File: src/rtl/alarm_pkg.sv
// ---------------------------------------------------------------------------
// alarm_pkg
//  Shared definitions for the alarm scheduler:
//   - state_t        : scheduler life-cycle states
//   - DEF_*          : default parameter values for alarm_scheduler
//   - DAY_W          : width of the day code / slot index
//   - SNZ_LEFT_W     : width of the remaining-snooze counter
//   - slot_en_bit()  : position of the enable bit inside an alarm slot word
//   - count_width()  : width needed for a minute countdown holding max(a,b)
//  Alarm slot layout: [TW] = enable, [TW-1:0] = alarm time word.
// ---------------------------------------------------------------------------
package alarm_pkg;

  typedef enum logic [1:0] {
    ST_IDLE   = 2'd0,
    ST_FETCH  = 2'd1,
    ST_RING   = 2'd2,
    ST_SNOOZE = 2'd3
  } state_t;

  localparam int DEF_TW           = 12;
  localparam int DEF_NSLOT        = 7;
  localparam int DEF_SNOOZE_MIN   = 9;
  localparam int DEF_RING_MAX_MIN = 10;
  localparam int DEF_MAX_SNOOZE   = 3;

  localparam int DAY_W      = 3;
  localparam int SNZ_LEFT_W = 2;

  // Enable bit sits directly above the time field.
  function automatic int slot_en_bit(input int tw);
    return tw;
  endfunction

  // Bits needed to hold the larger of two minute counts.
  function automatic int count_width(input int a, input int b);
    int m;
    m = (a > b) ? a : b;
    return $clog2(m + 1);
  endfunction

endpackage

File: src/rtl/alarm_scheduler_min_countdown.sv
// ---------------------------------------------------------------------------
// min_countdown
//  Minute countdown register: load a start value, decrement by one on each
//  accepted tick, saturate at zero.
//  Ports:
//   clk       in   clock, rising edge
//   rst_n     in   asynchronous active-low reset (count -> 0)
//   load      in   load load_val (has priority over dec)
//   load_val  in   W  start value
//   dec       in   decrement request (ignored when already zero)
//   count     out  W  current count
//   zero      out  count == 0
// ---------------------------------------------------------------------------
module min_countdown #(
  parameter int W = 4
) (
  input  logic         clk,
  input  logic         rst_n,
  input  logic         load,
  input  logic [W-1:0] load_val,
  input  logic         dec,
  output logic [W-1:0] count,
  output logic         zero
);

  always_ff @(posedge clk or negedge rst_n) begin
    if (!rst_n) begin
      count <= '0;
    end else if (load) begin
      count <= load_val;
    end else if (dec && (count != '0)) begin
      count <= count - 1'b1;
    end
  end

  assign zero = (count == '0);

endmodule

File: src/rtl/alarm_scheduler.sv
// ---------------------------------------------------------------------------
// alarm_scheduler
//  Owns the alarm life cycle: on each minute tick it reads today's alarm slot,
//  compares it with the current time and, on a hit, rings the buzzer. While
//  ringing the user may snooze (limited number of times) or stop; unattended
//  ringing stops by itself after RING_MAX_MIN minutes.
//  Ports:
//   Clk        in   system clock, rising edge
//   Clr        in   asynchronous active-low reset
//   min_tick   in   1-cycle pulse per minute
//   cur_day    in   3     current day code
//   cur_time   in   TW    current time word
//   edit_busy  in   registers being edited; defers the scheduled fetch
//   slot_data  in   TW+1  alarm slot, valid the cycle after slot_rd
//   Snooze     in   snooze button level
//   Stop       in   stop button level
//   Mute       in   silences Sound only
//   slot_sel   out  3     slot index to read
//   slot_rd    out  1-cycle read strobe
//   Sound      out  buzzer enable
//   ringing    out  state is RING
//   snoozed    out  state is SNOOZE
//   alarm_evt  out  1-cycle pulse on every entry to RING
//   snz_left   out  2     snoozes remaining for this alarm event
// ---------------------------------------------------------------------------
module alarm_scheduler
  import alarm_pkg::*;
#(
  parameter int TW           = DEF_TW,
  parameter int NSLOT        = DEF_NSLOT,
  parameter int SNOOZE_MIN   = DEF_SNOOZE_MIN,
  parameter int RING_MAX_MIN = DEF_RING_MAX_MIN,
  parameter int MAX_SNOOZE   = DEF_MAX_SNOOZE
) (
  input  logic                  Clk,
  input  logic                  Clr,
  input  logic                  min_tick,
  input  logic [DAY_W-1:0]      cur_day,
  input  logic [TW-1:0]         cur_time,
  input  logic                  edit_busy,
  input  logic [TW:0]           slot_data,
  input  logic                  Snooze,
  input  logic                  Stop,
  input  logic                  Mute,
  output logic [DAY_W-1:0]      slot_sel,
  output logic                  slot_rd,
  output logic                  Sound,
  output logic                  ringing,
  output logic                  snoozed,
  output logic                  alarm_evt,
  output logic [SNZ_LEFT_W-1:0] snz_left
);

  localparam int EN_BIT = slot_en_bit(TW);
  localparam int CW     = count_width(RING_MAX_MIN, SNOOZE_MIN);

  localparam logic [CW-1:0]         RING_LOAD = CW'(RING_MAX_MIN);
  localparam logic [CW-1:0]         SNZ_LOAD  = CW'(SNOOZE_MIN);
  localparam logic [CW-1:0]         CNT_ONE   = CW'(1);
  localparam logic [SNZ_LEFT_W-1:0] SNZ_FULL  = SNZ_LEFT_W'(MAX_SNOOZE);
  localparam logic [DAY_W-1:0]      LAST_DAY  = DAY_W'(NSLOT - 1);

  state_t state;

  logic snooze_q;
  logic stop_q;
  logic tick_pend;

  logic snooze_edge;
  logic stop_edge;
  logic snz_take;
  logic data_cycle;
  logic hit;

  logic          ring_load;
  logic          ring_dec;
  logic [CW-1:0] ring_cnt;
  logic          ring_zero;
  logic          ring_done;

  logic          snz_load;
  logic          snz_dec;
  logic [CW-1:0] snz_cnt;
  logic          snz_zero;
  logic          snz_done;

  // Buttons act once per press, however long they are held.
  assign snooze_edge = Snooze & ~snooze_q;
  assign stop_edge   = Stop & ~stop_q;

  // A snooze only counts while presses remain; otherwise it is as if the
  // button had not been pressed at all (a coincident tick still applies).
  assign snz_take = snooze_edge & (snz_left != '0);

  // FETCH spans two cycles: the strobe cycle (slot_rd high, data not yet
  // valid) and the data cycle (slot_rd low, slot_data valid).
  assign data_cycle = (state == ST_FETCH) & ~slot_rd;

  // A day code outside the slot bank never matches.
  assign hit = slot_data[EN_BIT]
             & (slot_data[TW-1:0] == cur_time)
             & (slot_sel <= LAST_DAY);

  // "Last minute" also covers an exhausted counter so the FSM can never stall.
  assign ring_done = ring_zero | (ring_cnt == CNT_ONE);
  assign snz_done  = snz_zero  | (snz_cnt  == CNT_ONE);

  // Counter controls follow the same priority as the FSM: Stop, then an
  // accepted Snooze, then the minute tick.
  assign ring_load = (data_cycle & hit)
                   | ((state == ST_SNOOZE) & ~stop_edge & min_tick & snz_done);
  assign ring_dec  = (state == ST_RING) & ~stop_edge & ~snz_take & min_tick;
  assign snz_load  = (state == ST_RING) & ~stop_edge & snz_take;
  assign snz_dec   = (state == ST_SNOOZE) & ~stop_edge & min_tick;

  min_countdown #(
    .W (CW)
  ) u_ring_cnt (
    .clk      (Clk),
    .rst_n    (Clr),
    .load     (ring_load),
    .load_val (RING_LOAD),
    .dec      (ring_dec),
    .count    (ring_cnt),
    .zero     (ring_zero)
  );

  min_countdown #(
    .W (CW)
  ) u_snz_cnt (
    .clk      (Clk),
    .rst_n    (Clr),
    .load     (snz_load),
    .load_val (SNZ_LOAD),
    .dec      (snz_dec),
    .count    (snz_cnt),
    .zero     (snz_zero)
  );

  always_ff @(posedge Clk or negedge Clr) begin
    if (!Clr) begin
      state     <= ST_IDLE;
      slot_sel  <= '0;
      slot_rd   <= 1'b0;
      Sound     <= 1'b0;
      alarm_evt <= 1'b0;
      snz_left  <= SNZ_FULL;
      tick_pend <= 1'b0;
      snooze_q  <= 1'b0;
      stop_q    <= 1'b0;
    end else begin
      snooze_q  <= Snooze;
      stop_q    <= Stop;
      slot_rd   <= 1'b0;
      alarm_evt <= 1'b0;
      Sound     <= 1'b0;

      case (state)
        ST_IDLE: begin
          if ((min_tick | tick_pend) & ~edit_busy) begin
            slot_rd   <= 1'b1;
            slot_sel  <= cur_day;
            tick_pend <= 1'b0;
            state     <= ST_FETCH;
          end else if (min_tick) begin
            // Deferred by an edit; any number of ticks collapse to one fetch.
            tick_pend <= 1'b1;
          end
        end

        ST_FETCH: begin
          if (min_tick) begin
            tick_pend <= 1'b1;
          end
          if (!slot_rd) begin
            if (hit) begin
              state     <= ST_RING;
              snz_left  <= SNZ_FULL;
              alarm_evt <= 1'b1;
              Sound     <= ~Mute;
            end else begin
              state <= ST_IDLE;
            end
          end
        end

        ST_RING: begin
          if (stop_edge) begin
            state <= ST_IDLE;
          end else if (snz_take) begin
            state    <= ST_SNOOZE;
            snz_left <= snz_left - 1'b1;
          end else if (min_tick && ring_done) begin
            state <= ST_IDLE;
          end else begin
            Sound <= ~Mute;
          end
        end

        ST_SNOOZE: begin
          if (stop_edge) begin
            state <= ST_IDLE;
          end else if (min_tick && snz_done) begin
            state     <= ST_RING;
            alarm_evt <= 1'b1;
            Sound     <= ~Mute;
          end
        end

        default: begin
          state <= ST_IDLE;
        end
      endcase
    end
  end

  assign ringing = (state == ST_RING);
  assign snoozed = (state == ST_SNOOZE);

endmodule

File: config.mk
export PLATFORM = asap7
export DESIGN_NAME = alarm_scheduler
export DESIGN_NICKNAME = d
export VERILOG_FILES = /design/src/rtl/alarm_pkg.sv /design/src/rtl/alarm_scheduler_min_countdown.sv /design/src/rtl/alarm_scheduler.sv
export SDC_FILE = /design/constraint.sdc
export NUM_CORES = 1
export LEC_CHECK = 0
export BUFFER_PORTS_ARGS = -buffer_cell BUFx2_ASAP7_75t_R
export CORE_MARGIN = 2
export CORE_UTILIZATION = 40
export CORNER = BC
export CTS_BUF_LIST = BUFx4_ASAP7_75t_R
export DETAILED_ROUTE_END_ITERATION = 10
export GPL_ROUTABILITY_DRIVEN = 0
export MAX_ROUTING_LAYER = M5
export SETUP_SLACK_MARGIN = 10.0
export SYNTH_ARGS = -nofsm -noshare
export SYNTH_HDL_FRONTEND = slang
export SYNTH_HIERARCHICAL = 1
export SYNTH_MINIMUM_KEEP_SIZE = 0
export SYNTH_SLANG_ARGS = --single-unit
File: constraint.sdc
# times in ps, capacitances in fF
create_clock -name Clk -period 460 [get_ports Clk]
set_clock_uncertainty 20 [all_clocks]
set_input_delay 23 -clock Clk [delete_from_list [all_inputs] [get_ports Clk]]
set_output_delay 23 -clock Clk [all_outputs]
set_load 2 [all_outputs]
==> key figures, run 1 <==
Final layout
  – Fin nets: between 300 and 400
  – Ant diodes: 0
  – Commonest cells after routing, fill and taps aside: BUFx2 (69), INVx1 (35), TIEHIx1 (25)
  – Share of cells above drive strength 1: 0.441
  – Area growth, synth to finish: 30.2%
  – Commonest non-fill, non-tap cell in the layout: BUFx2

Min path
  – Hold Path Class: in -> reg

Drt
  – Routed Antenna Nets: 0
  – Vias: around 1.9k
  – Initial DRT Pass Iterations: 4
  – Routed wl M4: between 40 and 50 um
  – WL per Instance: 1.56 um
  – 1st-iter DRT viols: 42
  – WL M2: approximately 200 um
  – WL M3: 231 um
  – Via-per-instance ratio: around 5.7
  – DRC violations left: 0
  – Post-Route WL: 512 um

Critical path
  – Setup slack, reg-to-reg: roughly 210 ps
  – CP arrival: ~250 ps
  – CP endpoint kind: flop
  – Critical path's largest stage delay: 67 ps
  – R2R depth: 7
  – Startpoint types: flop
  – Reg-to-Reg Start: state[0]
  – Critical Path, Cell by Cell: INVx4, OR3x1, INVx1, AND3x1, AND3x1, AO21x1, AO22x1
  – Critical Path Most Common Cell: AND3x1
  – Delay-heaviest family, CP: simple AND/OR/NAND/NOR gates
  – Worst path slowest cell: DFFASRHQNx1
  – Kind of critical path: reg -> reg
  – Setup crit end: u_ring_cnt/count[2]
  – Worst Path Required: around 470 ps
  – Crit path buf inv count: 2
  – R2R Path End: u_ring_cnt/count[2]
  – Levels on crit path: 7
  – CP startpoint: state[0]
  – Max FO, Critical Path: 9

Timing
  – Slew Viols, Final: 0
  – Slew margin rel.: 0.778
  – WHS: approximately 2.6 ps
  – Fmax: between 4000 and 5000 MHz
  – Slew at the pin closest to its max-slew limit: approximately 70 ps
  – Final hold viol count: 0
  – Finish-stage setup viols: 0
  – Fin crit share: 0.533
  – Setup tns final: 0 ps
  – RSZ-0062 raised after global routing: false
  – Minimum clock period after layout: 245 ps

GRT
  – Via count of the first global-routing pass: around 1.8k
  – First-pass GRT wire length: ~820 um
  – GRT Total Usage: 0.0593
  – Total grt overflow: 0
  – Largest net degree at the start of global routing: 22

Clock tree
  – Setup Buffers After CTS: 0
  – Clock tree buffer depth: 2
  – Number of buffers created by CTS: 3
  – Clk slew on worst S/H paths: around 17 ps
  – CTS H-tree depth: 1
  – CTS tree: done
  – Clock sink count: 21
  – Latest clock arrival within the worst-skew pair: about 40 ps
  – Clk Tree Root Cell: BUFx4
  – Post_cts resized: 0

Synthesis
  – Share of the synthesized area in the top cell type: 0.330
  – Synthesis-stage register bit count: 21
  – Sequential area share after synthesis: 0.330
  – Top area cells in the synthesized netlist: DFFASRHQNx1 (33%), INVx1 (6.3%), XNOR2x2 (4.6%), AO21x1 (4.3%), OA31x2 (3.6%)
  – Netlist Area Pre-Place: between 20 and 25 sq um
  – Syn avg cell area: about 0.13 sq um
  – Post-synth cell types: 39
  – Syn Inst Count: roughly 180
  – Cell taking the most area after synthesis: DFFASRHQNx1
  – Syn. warnings: 34

Floorplanning
  – Rows: 28
  – Die ar.: approximately 140 sq um
  – Initial core utilization: 0.416
  – Io pins: 45
  – Die height: between 10 and 15 um
  – Die width: 11.8 um
  – Core area: roughly 58 sq um

Power
  – Worst IR Drop VDD: approximately 1300 uV
  – PD cells: a little under 7000 nW/um^2
  – Final Power: about 210 uW
  – Lkg Pwr: between 15 and 20 nW

Run
  – Max Cap Viol: 0

Outcome
  – Status: complete, no violations

Place
  – HPWL after DPL: approximately 420 um
  – Buffers on Ports: between 40 and 50
-- registers in the layout, summed over array words and instances (netlist names) --
register	flops
u_ring_cnt/count	4
u_snz_cnt/count	4
slot_sel	3
snz_left	2
state	2
Sound	1
alarm_evt	1
slot_rd	1
snooze_q	1
stop_q	1
tick_pend	1
-- Yosys cell counts, drive strengths merged --
cell,number
AND2,9
AND3,5
AND4,10
AND5,1
AO21,12
AO211,1
AO22,3
AO222,2
AO31,2
AO32,3
AOI21,2
AOI211,4
AOI22,2
BUF,7
DFFASRHQN,21
INV,38
NAND2,9
NAND3,1
NOR2,6
NOR3,1
OA21,5
OA211,6
OA22,1
OA221,1
OA31,4
OAI21,1
OR2,1
OR3,6
OR5,1
TIEHI,3
TIELO,1
XNOR2,12
-- stage by stage --
step	instances	setup slack (ps)	instance area (sq um)	util
final	328	215	31.4	0.542
after global routing	328	208	31.4	0.542
after CTS	328	215	31.4	0.542
after detailed placement	299	217	29.2	0.505
after global placement	299	220	29.2	0.505
after floorplan	206	237	25.2	-
-- routing by layer --
layer  up-vias  GRT usage  part of all wire
M7           -          -                 0
M6           0          -                 0
M5           0     0.0206             0.066
M4          30     0.0241             0.090
M3          78     0.0834              0.45
M2         990     0.0959              0.39
M1         763          -                 -
-- timing repair --
item / 4_1_cts / 5_1_grt
hold buffers: 25 / 0
setup endpoints to repair: 0 / 0
hold endpoints to repair: 29 / 0
-- layout make-up --
class | count | area (sq um)
Clock buffer | 3 | 0.306
Clock inverter | 1 | 0.0583
Fill cell | 349 | 26.5
Inverter | 38 | 1.74
Multi-Input combinational cell | 111 | 13.4
Sequential cell | 21 | 7.96
Tap cell | 56 | 1.63
Tie cell | 29 | 1.27
Timing Repair Buffer | 69 | 5.03
-- tightest hold or removal path, delay by kind of cell --
family          cells  cell delay (ps)
simple gates        1               15
buf+inv             2               26
compound gates      1                9
-- where the power goes --
part | leakage, nW | internal (mW) | total [mW] | switching, mW
Clock | 0.261 | 0.0164 | 0.0380 | 0.0216
Combinational | 14.0 | 0.0538 | 0.0968 | 0.0429
Sequential | 2.39 | 0.0667 | 0.0782 | 0.0116
Total | 16.6 | 0.137 | 0.213 | 0.0761
-- kinds of logic (layout without fill, tap and decap cells) --
kind of cell / after synthesis / after routing / share of synthesized area
simple gates: 50 / 50 / 0.198
compound gates: 49 / 49 / 0.276
buf+inv: 45 / 111 / 0.106
flops: 21 / 21 / 0.330
xor+xnor: 12 / 12 / 0.0827
other cells: 4 / 29 / 0.00725
-- worst min path at each step --
stage,startpoint,endpoint,slack [ps],cells after the start
finish,min_tick,slot_rd,3,4
global route,min_tick,slot_rd,3,4
CTS,min_tick,slot_rd,2,4
detailed placement,Snooze,snooze_q,7,1
global placement,Snooze,snooze_q,7,1
floorplan,Clr,snz_left[0],-23,0
Power figures use the tool's default switching activity.
==> run 2, diff against run 1 <==
- clock period: 460 -> 250 ps (I/O delays scaled with it)
==> run 2 against run 1 <==
Compared with the run above:
- maximum frequency grew 6.6%
- setup slack lost 190 ps
- power grew 89%
- hold slack got worse by 1.1 ps
- critical endpoint is now Sound
- critical path depth unchanged
- global-route usage grew 0.46 points
- first-iteration DRC count increased by 38%
- register-to-register slack worse by 190 ps
- combinational power up 89%
- sequential power rose by 82%
==> key figures, run 2 (same netlist as run 1, synthesis figures left out) <==
Outcome
  – Status: complete, no violations

Power
  – Lkg Pwr: 17.8 nW
  – Final Power: between 400 and 500 uW
  – Worst IR Drop VDD: ~3200 uV
  – PD cells: 12400 nW/um^2

Final layout
  – Biggest regs: u_ring_cnt/count: 4 flops, u_snz_cnt/count: 4 flops, slot_sel: 3 flops
  – Share of cells above drive strength 1: 0.469
  – Commonest non-fill, non-tap cell in the layout: BUFx2
  – Fill cell count: 339
  – Area growth, synth to finish: 35.0%
  – Finished Layout Cells: 342
  – Ant diodes: 0
  – Fin nets: ~320
  – Commonest cells after routing, fill and taps aside: BUFx2 (77), INVx1 (35), TIEHIx1 (25)

Min path
  – HP Start: Snooze
  – Hold Path Class: in -> reg

Run
  – Max Cap Viol: 0

Drt
  – DRC violations left: 0
  – Initial DRT Pass Iterations: 3
  – Via-per-instance ratio: 5.76
  – 1st-iter DRT viols: between 50 and 60
  – Routed Antenna Nets: 0
  – WL per Instance: approximately 1.6 um
  – Post-Route WL: between 500 and 600 um
  – Vias: between 1.5k and 2k

Critical path
  – Reg-to-Reg Start: state[0]
  – Kind of critical path: reg -> reg
  – CP endpoint kind: flop
  – Max FO, Critical Path: 8
  – CP startpoint: state[0]
  – Startpoint types: flop
  – Worst Path Required: 258 ps
  – CP arrival: 238 ps

Clock tree
  – Latest clock arrival within the worst-skew pair: 39 ps
  – CTS H-tree depth: 1
  – Clock sink count: 21
  – Clk slew on worst S/H paths: around 18 ps
  – CTS tree: done
  – Clock tree buffer depth: 2
  – Setup Buffers After CTS: 0
  – Clk Tree Root Cell: BUFx4
  – Number of buffers created by CTS: 3

GRT
  – Routing usage on M3: 0.0892
  – Via count of the first global-routing pass: slightly below 2k
  – Largest net degree at the start of global routing: 22
  – Busiest grt layer: M2
  – M2 Resource Use GR: 0.104
  – First-pass GRT wire length: between 800 and 900 um
  – Global Route M4 Usage: 0.0218
  – Total grt overflow: 0
  – GRT Total Usage: 0.0638

Floorplanning
  – Die width: 11.8 um
  – Die ar.: ~140 sq um
  – Initial core utilization: 0.416
  – Io pins: 45
  – Die height: between 10 and 15 um
  – Core area: slightly below 60 sq um
  – Rows: 28

Timing
  – Minimum clock period after layout: ~230 ps
  – Final hold viol count: 0
  – Setup tns final: 0 ps
  – WHS: 1.50 ps
  – Fin crit share: 0.919
  – RSZ-0062 raised after global routing: false
  – Finish-stage setup viols: 0
  – Slew at the pin closest to its max-slew limit: 73.8 ps
  – Slew Viols, Final: 0
  – Fmax: 4350 MHz
  – Slew margin rel.: 0.769

Place
  – Placed cells: 305
  – HPWL after DPL: 430 um
  – Buffers on Ports: 44
## run 2: cell types whose count changed in the layout (fill, tap and decap cells not counted), sizes merged
cell,previous run,this run
BUF,72,87
INV,39,38
## run 2: worst paths after layout
path                                 endpoint  slack [ps]  cells after the start
max in group asynchronous         snz_left[0]         169                      5
min reg2reg                u_snz_cnt/count[3]          37                      2
min in group asynchronous  u_snz_cnt/count[1]           7                      5
max reg2reg                             Sound          20                      7
max                                     Sound          20                      7
min                                  snooze_q           2                      5
## run 2: final cells by class
cell class                 instances  area, sq um  area share
tie                               29         1.27      0.0389
inverter                          38         1.74      0.0532
clock buffer                       4        0.408      0.0125
timing repair buffer              83         6.14       0.188
multi-input combinational        111         13.4       0.413
sequential                        21         7.96       0.244
tap                               56         1.63      0.0501
## run 2: critical path: stages, from the launching register on
cell	delay (ps)
DFFASRHQNx1	67
INVx4	13
AND2x2	17
AND4x1	23
AO32x2	23
BUFx3	18
OA211x2	21
BUFx2	12
## run 2: timing repair
action | in CTS | in global routing
hold endpoints to repair | 31 | 0
hold buffers | 33 | 0
gates resized for setup | 0 | 0
## run 2: power by group
group,internal (mW),leakage (nW),total (mW),switching (mW)
logic,0.102,15.1,0.183,0.0818
registers,0.123,2.39,0.142,0.0191
clock network,0.0384,0.304,0.0781,0.0397
total,0.263,17.8,0.403,0.141
## run 2: per-layer routing
layer	routed length, um	part of all wire
M6	0	0
M7	0	0
M2	205	0.38
M5	40	0.075
M4	47	0.088
M3	240	0.45
## run 2: per-stage QoR
| step | setup WS (ps) | area (sq um) | utilization |
|---|---|---|---|
| finish | 20.2 | 32.6 | 0.562 |
| global route | 14.9 | 32.6 | 0.562 |
| CTS | 21.5 | 32.6 | 0.562 |
| detailed placement | 27.9 | 29.8 | 0.514 |
| global placement | 30.0 | 29.8 | 0.514 |
| floorplan | 26.8 | 25.2 | - |
==> run 3, diff against run 2 <==
- BUFFER_PORTS_ARGS: -buffer_cell BUFx2_ASAP7_75t_R -> -buffer_cell BUFx4_ASAP7_75t_R
==> run 3 against run 2 <==
Compared with the run above:
- first-iteration DRC count fell by 8.6%
- die area did not move
- highest routed layer unchanged
- power rose by 1.8%
- combinational power rose by 8%
- maximum frequency rose by 0.54%
- largest power group unchanged
- critical path depth did not move
- register-to-register slack barely moved
- final area rose by 2.7%
- sequential power barely moved
- global-route usage fell by 0.14 points
==> key figures, run 3 (same netlist as run 1, synthesis figures left out) <==
Outcome
  – Status: complete, no violations

Min path
  – Worst hold path depth: 5
  – Hold Path Class: in -> reg

Clock tree
  – Clk slew on worst S/H paths: ~19 ps
  – Clk Tree Root Cell: BUFx4
  – Clock tree buffer depth: 2
  – CTS tree: done
  – Latest clock arrival within the worst-skew pair: just under 40 ps
  – Number of buffers created by CTS: 3
  – CTS H-tree depth: 1
  – Clock sink count: 21

Timing
  – WHS: ~2.5 ps
  – Setup tns final: 0 ps
  – Slew margin rel.: 0.777
  – Fin crit share: 0.914
  – Slew at the pin closest to its max-slew limit: between 70 and 80 ps
  – Finish-stage setup viols: 0
  – Slew Viols, Final: 0
  – Fmax: roughly 4400 MHz
  – RSZ-0062 raised after global routing: false
  – Minimum clock period after layout: ~230 ps
  – Final hold viol count: 0

Power
  – PD cells: 12300 nW/um^2
  – Worst IR Drop VDD: about 3400 uV
  – Lkg Pwr: between 15 and 20 nW

Final layout
  – Commonest non-fill, non-tap cell in the layout: BUFx4
  – Area growth, synth to finish: 38.6%
  – Register area: 7.96 sq um
  – Commonest cells after routing, fill and taps aside: BUFx4 (47), INVx1 (35), BUFx2 (28)
  – Biggest regs: u_ring_cnt/count: 4 flops, u_snz_cnt/count: 4 flops, slot_sel: 3 flops
  – Fill cell count: approximately 330
  – Multi-input logic area: between 10 and 15 sq um
  – Share of cells above drive strength 1: 0.459
  – Ant diodes: 0
  – Fin nets: ~320
  – Utilization after layout: 0.577
  – Finished Layout Cells: about 340
  – Design area: 33.5 sq um

Place
  – Post-DP Area: slightly above 30 sq um
  – HPWL after DPL: 445 um
  – Buffers on Ports: 44
  – Placed cells: roughly 310

Drt
  – Routed wl M4: between 50 and 60 um
  – Vias: between 1.5k and 2k
  – Initial DRT Pass Iterations: 4
  – DRC violations left: 0
  – WL M3: approximately 240 um
  – 1st-iter DRT viols: between 50 and 60
  – WL M2: 206 um
  – WL per Instance: 1.59 um
  – Via-per-instance ratio: 5.80
  – Routed Antenna Nets: 0
  – Post-Route WL: ~540 um

Floorplanning
  – Core area: approximately 58 sq um
  – Rows: 28
  – Die width: between 10 and 15 um
  – Initial core utilization: 0.416
  – Die height: roughly 12 um
  – Die ar.: 139 sq um
  – Io pins: 45

GRT
  – Largest net degree at the start of global routing: 22
  – Via count of the first global-routing pass: between 1.5k and 2k
  – GRT Total Usage: 0.0624
  – Total grt overflow: 0
  – First-pass GRT wire length: 857 um

Critical path
  – Kind of critical path: reg -> reg
  – CP arrival: between 200 and 250 ps
  – CP endpoint kind: flop
  – Worst Path Required: 259 ps
  – R2R depth: 7
  – Max FO, Critical Path: 8
  – Startpoint types: flop

Run
  – Max Cap Viol: 0
-- run 3: cell count changes in the layout (fill, tap and decap cells not counted) --
cell   delta
BUFx2    -49
BUFx4    +43
INVx2     +1
-- run 3: through the flow --
step	power, mW	setup slack, ps
finish	0.410	21.4
CTS	0.413	21.5
global route	0.426	15.0
floorplan	0.274	26.8
detailed placement	0.321	27.8
global placement	0.321	30.2
-- run 3: what timing repair did --
item / in CTS / in global routing
hold buffers: 28 / 0
resized for setup: 0 / 0
endpoints found under the hold margin: 30 / 0
setup buffers: 0 / 0
-- run 3: where the power goes --
part           total (mW)  switching, mW  internal [mW]
Combinational       0.197         0.0825          0.115
Sequential          0.141         0.0187          0.123
Clock              0.0719         0.0416         0.0303
-- run 3: per-layer routing --
| layer | track usage | part of all wire |
|---|---|---|
| M4 | 0.0244 | 0.10 |
| M5 | 0.0221 | 0.063 |
| M2 | 0.103 | 0.38 |
| M3 | 0.0867 | 0.45 |
| M7 | - | 0 |
| M6 | - | 0 |
-- run 3: cell type report --
type	instances	share of cell area
multi-input combinational	111	0.402
sequential	21	0.238
timing repair buffer	78	0.211
inverter	38	0.0519
tap	56	0.0488
tie	29	0.0379
clock buffer	3	0.00915
clock inverter	1	0.00174
-- run 3: final timing paths --
kind | endpoint | from | slack (ps)
max | Sound | state[0] | 21
min | snz_left[0] | cur_time[8] | 2
max reg2reg | Sound | state[0] | 21
min reg2reg | u_snz_cnt/count[3] | u_snz_cnt/count[3] | 37
max in group asynchronous | snz_left[1] | Clr | 164
min in group asynchronous | u_snz_cnt/count[2] | Clr | 10
-- run 3: critical path: stages (launching register included) --
cell and delay (ps):
DFFASRHQNx1 67, INVx4 13, AND2x2 17, AND4x1 22, AO32x2 24, BUFx3 19
OA211x2 21, BUFx2 13
